===== src/rtl/seg_scan_capture.sv =====
// Receive side of a multiplexed, active-low 4-digit seven-segment display.
// Samples each strobe once it has settled and rebuilds the shown hex frame.
module seg_scan_capture #(
  parameter int SETTLE  = 4,
  parameter int TIMEOUT = 1048576
) (
  input  logic        clk,
  input  logic        rst,
  input  logic [3:0]  an,
  input  logic [6:0]  seg,
  output logic [15:0] digits,
  output logic [3:0]  blank,
  output logic [3:0]  err,
  output logic        frame_valid,
  output logic        stale
);

  localparam logic [7:0]  SETTLE_MAX  = 8'(SETTLE);
  localparam logic [7:0]  SETTLE_LAST = 8'(SETTLE - 1);
  localparam logic [23:0] STALE_AT    = 24'(TIMEOUT - 1);
  localparam logic [23:0] TCNT_MAX    = '1;

  typedef enum logic {
    COLLECT,
    PUBLISH
  } state_t;

  state_t      state;
  logic [3:0]  an_q;
  logic [3:0]  an_prev;
  logic [6:0]  seg_q;
  logic [6:0]  seg_prev;
  logic [7:0]  scnt;
  logic [23:0] tcnt;
  logic [3:0]  seen;
  logic [15:0] shadow_nib;
  logic [3:0]  shadow_blank;
  logic [3:0]  shadow_err;

  logic        one_low;
  logic [1:0]  slot;
  logic [3:0]  slot_mask;
  logic        steady;
  logic        capture;
  logic [3:0]  dec_nib;
  logic        dec_blank;
  logic        dec_err;

  // Only a strobe with exactly one anode driven low names a digit slot.
  always_comb begin
    one_low = 1'b1;
    slot    = 2'd0;
    case (an_q)
      4'b1110: slot = 2'd0;
      4'b1101: slot = 2'd1;
      4'b1011: slot = 2'd2;
      4'b0111: slot = 2'd3;
      default: one_low = 1'b0;
    endcase
  end

  assign slot_mask = 4'b0001 << slot;
  assign steady    = (an_q == an_prev) && (seg_q == seg_prev) && one_low;
  // scnt saturates at SETTLE, so this fires once per settled strobe.
  assign capture   = steady && (scnt == SETTLE_LAST);

  always_comb begin
    dec_nib   = 4'h0;
    dec_blank = 1'b0;
    dec_err   = 1'b0;
    case (seg_q)
      7'h40: dec_nib = 4'h0;
      7'h79: dec_nib = 4'h1;
      7'h24: dec_nib = 4'h2;
      7'h30: dec_nib = 4'h3;
      7'h19: dec_nib = 4'h4;
      7'h12: dec_nib = 4'h5;
      7'h02: dec_nib = 4'h6;
      7'h78: dec_nib = 4'h7;
      7'h00: dec_nib = 4'h8;
      7'h10: dec_nib = 4'h9;
      7'h08: dec_nib = 4'hA;
      7'h03: dec_nib = 4'hB;
      7'h46: dec_nib = 4'hC;
      7'h21: dec_nib = 4'hD;
      7'h06: dec_nib = 4'hE;
      7'h0E: dec_nib = 4'hF;
      7'h7F: dec_blank = 1'b1;
      default: dec_err = 1'b1;
    endcase
  end

  always_ff @(posedge clk) begin
    if (rst) begin
      an_q     <= '0;
      seg_q    <= '0;
      an_prev  <= '0;
      seg_prev <= '0;
      scnt     <= '0;
      tcnt     <= '0;
    end else begin
      an_q     <= an;
      seg_q    <= seg;
      an_prev  <= an_q;
      seg_prev <= seg_q;
      if (!steady) begin
        scnt <= '0;
      end else if (scnt < SETTLE_MAX) begin
        scnt <= scnt + 8'd1;
      end
      if (capture) begin
        tcnt <= '0;
      end else if (tcnt != TCNT_MAX) begin
        tcnt <= tcnt + 24'd1;
      end
    end
  end

  always_ff @(posedge clk) begin
    if (rst) begin
      shadow_nib   <= '0;
      shadow_blank <= '0;
      shadow_err   <= '0;
    end else if (capture) begin
      shadow_nib[{slot, 2'b00} +: 4] <= dec_nib;
      shadow_blank[slot]             <= dec_blank;
      shadow_err[slot]               <= dec_err;
    end
  end

  // A capture landing in PUBLISH starts the next frame after seen is cleared.
  always_ff @(posedge clk) begin
    if (rst) begin
      state       <= COLLECT;
      seen        <= '0;
      digits      <= '0;
      blank       <= '0;
      err         <= '0;
      frame_valid <= 1'b0;
      stale       <= 1'b0;
    end else begin
      frame_valid <= 1'b0;
      if (!capture && (tcnt >= STALE_AT)) begin
        stale <= 1'b1;
      end
      case (state)
        COLLECT: begin
          if (capture) begin
            seen <= seen | slot_mask;
            if ((seen | slot_mask) == 4'hF) begin
              state <= PUBLISH;
            end
          end
        end
        PUBLISH: begin
          digits      <= shadow_nib;
          blank       <= shadow_blank;
          err         <= shadow_err;
          frame_valid <= 1'b1;
          stale       <= 1'b0;
          seen        <= capture ? slot_mask : 4'h0;
          state       <= COLLECT;
        end
        default: state <= COLLECT;
      endcase
    end
  end

endmodule


===== config.mk =====
export PLATFORM = ihp-sg13g2
export DESIGN_NAME = seg_scan_capture
export DESIGN_NICKNAME = d
export VERILOG_FILES = /design/src/rtl/seg_scan_capture.sv
export SDC_FILE = /design/constraint.sdc
export NUM_CORES = 1
export LEC_CHECK = 0
export BUFFER_PORTS_ARGS = -buffer_cell sg13g2_buf_2
export CAP_MARGIN = 20
export CORE_MARGIN = 20
export CORE_UTILIZATION = 45
export DETAILED_ROUTE_END_ITERATION = 7
export GPL_TIMING_DRIVEN = 1
export MAX_ROUTING_LAYER = Metal4
export SYNTH_ARGS = -nofsm -noshare
export SYNTH_HDL_FRONTEND = slang
export SYNTH_SLANG_ARGS = --single-unit

===== constraint.sdc =====
create_clock -name clk -period 4.7 [get_ports clk]
set_clock_uncertainty 0.2 [all_clocks]
set_input_delay 0.47 -clock clk [delete_from_list [all_inputs] [get_ports clk]]
set_output_delay 0.47 -clock clk [all_outputs]
set_load 0.03 [all_outputs]

==> results.md, run 1 <==
- Outcome: finished, violations left
- Failing checks: max-fanout violations
- Leak: 605 nW
- Total CTS buffers: 17
- Drt pass-1 iters: 4
- Critical Path Source Type: register
- Routed WL: 14200 µm
- Wirelength per Cell: 20.6 µm
- Reg-to-reg startpoint: seg_q[2]$_SDFF_PP0_
- Actual slew at the worst max-slew pin: 0.393 ns
- Global route overflow: 0
- Synth-to-Final Area Change: 19.3%
- # setup viols final: 0
- FMAX: 468 MHz
- Max-fanout violation count: 1
- Post_cts resized: 0
- Syn Inst Count: 521
- Ports: 39
- Core area: 20100 µm²
- Switching share of power: 14.4%
- Seq/Total Area, Yosys: 57.2%
- Multi-input logic area: 3620 µm²
- Vias in the first global route: 3767
- R2r worst-path depth: 7
- CTS tree: built
- Final nets: 699
- Syn Area/Cell: 17.9 µm²
- Critical path class: register to register
- Post-Place Setup Slack: 2.59 ns
- Initial Utilization: 46.5%
- Fin. max-slew vios: 0
- CP endpoint kind: register
- GPL Wtd Cong: 0.597
- Hold WC Path Type: register to register
- Post-DRT Antenna Nets: 0
- Peak supply drop: 4.75 mV
- Critical Path Slowest Stage Cell: nor4_2
- Fill cell total of the finished layout: 1120
- Clk sinks: 109
- Headroom to the max-slew limit: 84.3%
- Worst-Skew Late Latency: 0.30 ns
- Worst path bufs/invs: 1
- Final Util: 55.5%
- Crit path time final: 2.14 ns
- Initial antenna violation count: 0
- R2R Setup Slk: 2.56 ns
- Gr usage total: 8.15%
- Req. time, crit path: 4.67 ns
- HPWL after DPL: 10900 µm
- Post-CTS Setup Bufs: 0
- Ys Warns: 1
- Crit-path max FO: 8
- Clock Power Share: 36.6%
- Final hold vios: 0
- RSZ-0062 raised after global routing: no
- Die Span Y: 184 µm
- Delay-heaviest family, CP: simple AND/OR/NAND/NOR gates
- Clock buffer depth: 2
- Root buffer cell: buf_8
- Routed via count: 3682
- Drt drc: 0
- Power per cell area: 189 nW/µm²
- TNS Setup: 0 ns
- Reg2reg end: shadow_nib[0]$_SDFFE_PP0P_
- Simple-gate share of the synthesized area: 26.3%
- Chip Width: 184 µm
- Slack of the critical path: 2.56 ns
- Share of cells above drive strength 1: 9.17%
- Hold buffer count at cts: 0
- Synth cell types: 33
- Comb pwr share: 3.0%
- First-pass GRT wire length: 23000 µm
- H-Tree Depth: 4
- DP Area: 10400 µm²
- CP cell instances: xnor2_1, nand4_1, nor4_2, nand3b_1, buf_1, mux2_2, nor2b_1
- Initial DRC count: 142
- Largest family of logic cells by synthesized area: simple AND/OR/NAND/NOR gates
- FP Rows: 37
- Stages on worst setup path: 7
- Hold Path Origin: scnt[7]$_SDFFE_PP0N_
- Period utilisation layout: 45.5%
- Crit path capture: shadow_nib[0]$_SDFFE_PP0P_
- Switching pwr: 0.304 mW
- Max-cap violations: 0
- Cell-internal power: 1.80 mW
- XOR/XNOR Fraction of Synth Area: 4.35%
- Netlist Area Pre-Place: 9340 µm²
- Largest net degree at the start of global routing: 17
- Count of input and output buffers: 38
- Reg power frac: 60.5%
- Vias per cell: 5.36
- Total power: 2.10 mW
- Fin area: 11100 µm²
- Compound-Gate Fraction of Synth Area: 7.09%
- Diodes inserted: 0
- Mux contribution to synthesized area: 0.991%
- Post-synthesis sequential element count: 109
- Critical path's largest stage delay: 0.40 ns
- Worst-path clk slew: 0.03 ns
- Arr. time, crit path: 2.11 ns
- Die Outline Area: 33900 µm²
- Reg area: 5340 µm²
- TAP cells: 0
- Start point of the critical path: seg_q[2]$_SDFF_PP0_
-- synthesized netlist by cell type --
cell | instances | area [µm²]
mux2_1 | 4 | 72.6
dfrbpq_1 | 109 | 5340
o21ai_1 | 23 | 209
nand2b_1 | 38 | 345
xor2_1 | 12 | 174
and2_1 | 18 | 163
buf_1 | 27 | 196
buf_16 | 2 | 90.7
tiehi | 1 | 7.26
nor2_1 | 53 | 385
and3_1 | 6 | 76.2
mux2_2 | 1 | 20.0
or2_2 | 1 | 10.9
nand3_1 | 12 | 109
nand4_1 | 14 | 152
or4_1 | 1 | 14.5
xnor2_1 | 16 | 232
inv_1 | 5 | 27.2
or3_2 | 1 | 14.5
or2_1 | 3 | 27.2
nor4_2 | 3 | 65.3
nor3_1 | 20 | 181
and4_1 | 3 | 43.5
nand2_1 | 38 | 276
buf_4 | 2 | 29.0
nor3_2 | 2 | 32.7
nand3b_1 | 14 | 178
a22oi_1 | 2 | 21.7
nor2b_1 | 34 | 308
nor4_1 | 7 | 76.2
a21o_1 | 4 | 50.8
buf_2 | 3 | 27.2
a21oi_1 | 42 | 381
-- logic make-up after synthesis --
kind of cell / count (synthesis)
simple gates: 268
flops: 109
compound gates: 71
buf+inv: 39
xor+xnor: 28
mux: 5
other cells: 1
-- cell usage in the layout, fill, tap and decap left out, types with 7 or more instances in the layout --
cell type	n
a21oi_1	42
and2_1	18
buf_1	34
buf_16	16
buf_2	38
dfrbpq_1	109
inv_1	8
nand2_1	38
nand2b_1	38
nand3_1	12
nand3b_1	14
nand4_1	14
nor2_1	53
nor2b_1	34
nor3_1	20
nor4_1	7
o21ai_1	23
tiehi	109
xnor2_1	16
xor2_1	12
-- layout make-up --
type	count	share of cell area (%)
Tie cell	109	7.10
Multi-Input combinational cell	372	32.5
Timing Repair Buffer	72	5.31
Sequential cell	109	48.0
Clock buffer	17	6.73
Clock inverter	3	0.147
Inverter	5	0.244
-- worst min path at each step --
| stage | to | cells after the start |
|---|---|---|
| finish | scnt[7]$_SDFFE_PP0N_ | 1 |
| global route | scnt[7]$_SDFFE_PP0N_ | 1 |
| CTS | scnt[7]$_SDFFE_PP0N_ | 1 |
| detailed placement | scnt[7]$_SDFFE_PP0N_ | 1 |
| global placement | scnt[7]$_SDFFE_PP0N_ | 1 |
| floorplan | scnt[7]$_SDFFE_PP0N_ | 1 |
-- sequential cells by signal (all words and copies together), names as in the netlist, 7 cells and up --
register,cells
shadow_nib,16
seg_prev,7
digits,16
seg_q,7
scnt,8
tcnt,24
-- power groups by stage --
stage / Sequential (mW) / Clock [mW] / Combinational, mW
3_5_place_dp: 1.28 / 0 / 0.0607
4_1_cts: 1.27 / 0.789 / 0.0610
2_1_floorplan: 1.28 / 0 / 0.0513
5_1_grt: 1.27 / 0.818 / 0.0706
6_report: 1.27 / 0.769 / 0.0624
3_3_place_gp: 1.28 / 0 / 0.0601
-- layer usage --
metal   share of wire (%)  routed length, µm  vias to the layer above  GRT usage, %
Metal4                2.5                355                        0         0.147
Metal1                  -                  -                     2055             -
Metal3                 43               6110                       61          9.18
Metal2                 54               7710                     1566          14.8
Metal5                  0                  0                        -             -
-- metrics by stage --
step	cells	hold WS (ns)
floorplan	629	0.0545
global placement	667	0.0645
detailed placement	667	0.0664
CTS	687	0.0757
global route	687	0.0857
finish	687	0.0722
(Power assumes the default switching activity.)
==> run 2: changes to the inputs <==
==> constraint.sdc (replaced) <==
create_clock -name clk -period 2.2 [get_ports clk]
set_clock_uncertainty 0.2 [all_clocks]
set_input_delay 0.22 -clock clk [delete_from_list [all_inputs] [get_ports clk]]
set_output_delay 0.22 -clock clk [all_outputs]
set_load 0.03 [all_outputs]
==> run 2 against run 1 <==
Net effect:
- the flow still finishes with violations (max-fanout violations)
- non-clock buffer count rose by 15
- sequential cell count did not move
- die area did not move
- worst setup slack got worse by 2.1 ns
- clock-buffer cell count did not move
- via count rose by 2.1%
- combinational power rose by 140%
- clock power rose by 110%
- hold slack got worse by 0.0026 ns
- critical path depth fell by 1
- largest power group unchanged
==> results.md, run 2 (synthesis results as in run 1) <==
- Outcome: finished, violations left
- Failing checks: max-fanout violations
- Leak: 605 nW
- Post-DRT Antenna Nets: 0
- Chip Width: 184 µm
- Start point of the critical path: seg_q[1]$_SDFF_PP0_
- Critical Path Slowest Stage Cell: nand3b_1
- Diodes inserted: 0
- Worst-path clk slew: 0.03 ns
- Period utilisation layout: 79.4%
- Count of input and output buffers: 38
- Final nets: 714
- Clock buffer depth: 2
- Metal4 routed WL: 215 µm
- Initial DRC count: 137
- Post-CTS Setup Bufs: 0
- Root buffer cell: buf_8
- Final hold vios: 0
- Clk sinks: 109
- Hold Path Origin: scnt[7]$_SDFFE_PP0N_
- Critical path class: register to register
- Register with the most flip-flops: tcnt
- Power per cell area: 397 nW/µm²
- Die Span Y: 184 µm
- Peak supply drop: 5.03 mV
- Drt drc: 0
- Total power: 4.51 mW
- Die Outline Area: 33900 µm²
- Reg area: 5340 µm²
- RSZ-0062 raised after global routing: no
- Max-fanout violation count: 1
- Max reg flops: 24
- Largest regs: tcnt x24, digits x16, shadow_nib x16
- Max-cap violations: 0
- Vias in the first global route: 3844
- Synth-to-Final Area Change: 21.7%
- Reg-to-reg startpoint: seg_q[1]$_SDFF_PP0_
- Crit-path max FO: 7
- FMAX: 572 MHz
- Actual slew at the worst max-slew pin: 0.355 ns
- Headroom to the max-slew limit: 85.9%
- Req. time, crit path: 2.16 ns
- Multi-input logic area: 3620 µm²
- Routed via count: 3759
- FP Rows: 37
- Arr. time, crit path: 1.70 ns
- Routed WL: 14200 µm
- TNS Setup: 0 ns
- Vias per cell: 5.35
- Hold Slack: 0.0696 ns
- Core area: 20100 µm²
- Fin. max-slew vios: 0
- CTS tree: built
- Critical path's largest stage delay: 0.29 ns
- Wirelength per Cell: 20.3 µm
- Total CTS buffers: 17
- Metal3 WL: 6240 µm
- Share of cells above drive strength 1: 8.97%
- Commonest non-fill, non-tap cells in the layout: dfrbpq_1, tiehi, nor2_1, a21oi_1
- CP endpoint kind: register
- Critical Path Source Type: register
- Initial antenna violation count: 0
- Largest net degree at the start of global routing: 17
- Initial Utilization: 46.5%
- Wire length on Metal2: 7780 µm
- Global route overflow: 0
- H-Tree Depth: 4
- Gr usage total: 8.16%
- Crit path time final: 1.75 ns
- HPWL after DPL: 11000 µm
- GPL Wtd Cong: 0.606
- Hold WC Path Type: register to register
- Ports: 39
- Fill cell total of the finished layout: 1067
- CP cell instances: xnor2_1, nand4_1, nor4_2, nand3b_1, buf_1, o21ai_1
- TAP cells: 0
- # setup viols final: 0
- First-pass GRT wire length: 23300 µm
- Drt pass-1 iters: 4
- Worst-Skew Late Latency: 0.30 ns
==> run 2: changes by cell type in the layout (fill, tap and decap cells not counted) <==
cell and change:
buf_1 +2, dlygate4sd3_1 +13
==> run 2: power by group <==
part	total [mW]	internal (mW)	switching, mW
registers	2.72	2.71	0.0126
logic	0.148	0.0613	0.0867
clock network	1.64	1.09	0.549
total	4.51	3.86	0.648
==> run 2: path summary, 6_finish.rpt <==
kind / slack, ns / cells past startpoint / end
setup / recovery: 0.45 / 6 / shadow_blank[0]$_SDFFE_PP0P_
hold / removal: 0.07 / 1 / scnt[7]$_SDFFE_PP0N_
setup reg to reg: 0.45 / 6 / shadow_blank[0]$_SDFFE_PP0P_
hold reg to reg: 0.07 / 1 / scnt[7]$_SDFFE_PP0N_
==> run 2: repair_timing <==
| item | in CTS | in global routing |
|---|---|---|
| hold buffers | 13 | 0 |
| endpoints found under the hold margin | 12 | 0 |
| gates resized for setup | 0 | 0 |
==> run 2: through the flow <==
stage	utilization, %	std cells	setup slack (ns)	cell area [µm²]
final	56.6	702	0.453	11400
after global routing	56.6	702	0.273	11400
after CTS	56.6	702	0.443	11400
after detailed placement	51.7	669	0.456	10400
after global placement	51.7	669	0.476	10400
after floorplan	-	629	0.567	10100
==> run 2: per-layer routing <==
layer	GRT usage, %	up-vias	share of wire [%]
Metal5	-	-	0
Metal3	9.22	52	44
Metal1	-	2083	-
Metal4	0	0	1.5
Metal2	14.9	1624	55
==> run 2: layout make-up <==
cell class	count	area share [%]
Clock inverter	3	0.144
Clock buffer	17	6.60
Timing Repair Buffer	87	7.20
Multi-Input combinational cell	372	31.9
Inverter	5	0.240
Tie cell	109	6.96
Sequential cell	109	47.0
==> run 2: worst max-delay path: cells and delay by family (launching register included) <==
family | cells | cell delay, ns
buffers and inverters | 1 | 0.19
AO/OA/AOI/OAI | 1 | 0.11
AND/OR/NAND/NOR | 3 | 0.76
flip-flops | 1 | 0.22
XOR/XNOR | 1 | 0.14
==> run 3: changes to the inputs <==
--- a/config.mk
+++ b/config.mk
@@ -12,6 +12,7 @@
 export DETAILED_ROUTE_END_ITERATION = 7
 export GPL_TIMING_DRIVEN = 1
 export MAX_ROUTING_LAYER = Metal4
+export PLACE_DENSITY = 0.67
 export SYNTH_ARGS = -nofsm -noshare
 export SYNTH_HDL_FRONTEND = slang
 export SYNTH_SLANG_ARGS = --single-unit
==> constraint.sdc (replaced) <==
create_clock -name clk -period 1.6 [get_ports clk]
set_clock_uncertainty 0.2 [all_clocks]
set_input_delay 0.16 -clock clk [delete_from_list [all_inputs] [get_ports clk]]
set_output_delay 0.16 -clock clk [all_outputs]
set_load 0.03 [all_outputs]
==> run 3 against run 2 <==
Net effect:
- the flow finishes with violations (max-fanout violations, negative setup slack)
- utilization rose by 3.5 points
- global-route usage rose by 0.45 points
- wire length rose by 6.0%
- non-clock buffer count rose by 48
- critical path type unchanged
- critical path depth rose by 2
- sequential cell count did not move
- register-to-register slack got worse by 0.47 ns
- critical endpoint is now shadow_nib[0]$_SDFFE_PP0P_
- highest routed layer unchanged
==> results.md, run 3 (synthesis results as in run 1) <==
- Hold Slack: 0.0726 ns
- First-pass GRT wire length: 24500 µm
- Worst-Skew Late Latency: 0.29 ns
- Crit path time final: 1.62 ns
- Commonest non-fill, non-tap cells in the layout: tiehi, dfrbpq_1, buf_1, nor2_1, buf_2
- Routed WL: 15100 µm
- Largest regs: tcnt x24, digits x16, shadow_nib x16
- Wirelength per Cell: 19.8 µm
- Slack of the critical path: -0.0221 ns
- Gr usage total: 8.61%
- CTS tree: built
- Largest net degree at the start of global routing: 17
- Outcome: finished, violations left
- Critical Path Source Type: register
- Global route overflow: 0
- Clock buffer depth: 2
- Drt pass-1 iters: 4
- GPL Wtd Cong: 0.640
- Routed via count: 3988
- Vias per cell: 5.23
- Max reg flops: 24
- Actual slew at the worst max-slew pin: 0.328 ns
- Initial DRC count: 159
- Fin. max-slew vios: 0
- Die Outline Area: 33900 µm²
- Core area: 20100 µm²
- Count of input and output buffers: 38
- HPWL after DPL: 11400 µm
- Register with the most flip-flops: tcnt
- # setup viols final: 1
- Commonest non-fill, non-tap cell in the layout: tiehi
- Vias in the first global route: 4113
- Peak supply drop: 7.55 mV
- Hold Path Depth: 1
- Total power: 6.34 mW
- Max-fanout violation count: 1
- Power per cell area: 526 nW/µm²
- Synth-to-Final Area Change: 29.1%
- Period utilisation layout: 101%
- R2r worst-path depth: 8
- Crit-path max FO: 8
- Clk sinks: 109
- Initial antenna violation count: 0
- Fill cell total of the finished layout: 1043
- Final nets: 762
- TAP cells: 0
- Share of cells above drive strength 1: 13.9%
- CP endpoint kind: register
- Initial Utilization: 46.5%
- Leak: 568 nW
- Root buffer cell: buf_8
- Headroom to the max-slew limit: 86.9%
- FP Rows: 37
- Hold WC Path Type: register to register
- Final hold vios: 0
- Worst-path clk slew: 0.03 ns
- Max-cap violations: 0
- Post-DRT Antenna Nets: 0
- Diodes inserted: 0
- H-Tree Depth: 4
- Req. time, crit path: 1.57 ns
- RSZ-0062 raised after global routing: yes
- Die Span Y: 184 µm
- Failing checks: max-fanout violations, negative setup slack
- Chip Width: 184 µm
- TNS Setup: -0.0221 ns
- Ports: 39
- Arr. time, crit path: 1.59 ns
- Critical path class: register to register
- Drt drc: 0
- FMAX: 616 MHz
- Total CTS buffers: 17
## run 3: changes by cell type in the layout (fill, tap and decap cells not counted), sizes merged
cell,previous run,this run
dlygate4sd3,13,15
buf,91,149
## run 3: path summary, 6_finish.rpt
kind | slack (ns) | to | start
hold reg to reg | 0.07 | scnt[6]$_SDFFE_PP0N_ | scnt[6]$_SDFFE_PP0N_
setup / recovery | -0.02 | shadow_nib[0]$_SDFFE_PP0P_ | scnt[2]$_SDFFE_PP0N_
hold / removal | 0.07 | scnt[6]$_SDFFE_PP0N_ | scnt[6]$_SDFFE_PP0N_
setup reg to reg | -0.02 | shadow_nib[0]$_SDFFE_PP0P_ | scnt[2]$_SDFFE_PP0N_
## run 3: power breakdown
group,switching (mW),internal (mW)
clock,0.786,1.59
sequential,0.0125,3.72
combinational,0.134,0.105
## run 3: repair_timing
action	CTS	global route
endpoints found under the hold margin	18	0
endpoints found under the setup margin	14	42
resized for setup	3	34
setup buffers	4	12
hold buffers	15	0
pin swaps	3	18
## run 3: final cells by class
class	instances	area, µm²	share of cell area (%)
sequential	109	5340	44.3
multi-input combinational	372	3720	30.8
timing repair buffer	135	1320	11.0
clock buffer	29	836	6.94
tie	109	791	6.56
inverter	5	27.2	0.226
clock inverter	3	16.3	0.135
## run 3: critical path, stage by stage, from the launching register on
cell and delay [ns]:
dfrbpq_1 0.18, nor4_2 0.16, nand4_1 0.19, nor4_2 0.21
buf_1 0.11, nand3b_1 0.09, buf_4 0.11, mux2_2 0.15
nor2b_2 0.10
## run 3: metrics by stage
stage	setup slack [ns]	util, %	instances	area [µm²]
global placement	-0.0727	53.1	700	10700
global route	-0.103	60.1	762	12100
detailed placement	-0.211	53.1	700	10700
CTS	0.00284	58.8	751	11800
floorplan	0.00688	-	629	10100
finish	-0.0221	60.1	762	12100
## run 3: per-layer routing
| metal | routed length, µm | track usage (%) | vias up |
|---|---|---|---|
| Metal4 | 276 | 0 | 0 |
| Metal2 | 8260 | 15.5 | 1720 |
| Metal3 | 6550 | 9.92 | 66 |
| Metal1 | - | - | 2202 |
| Metal5 | 0 | - | - |
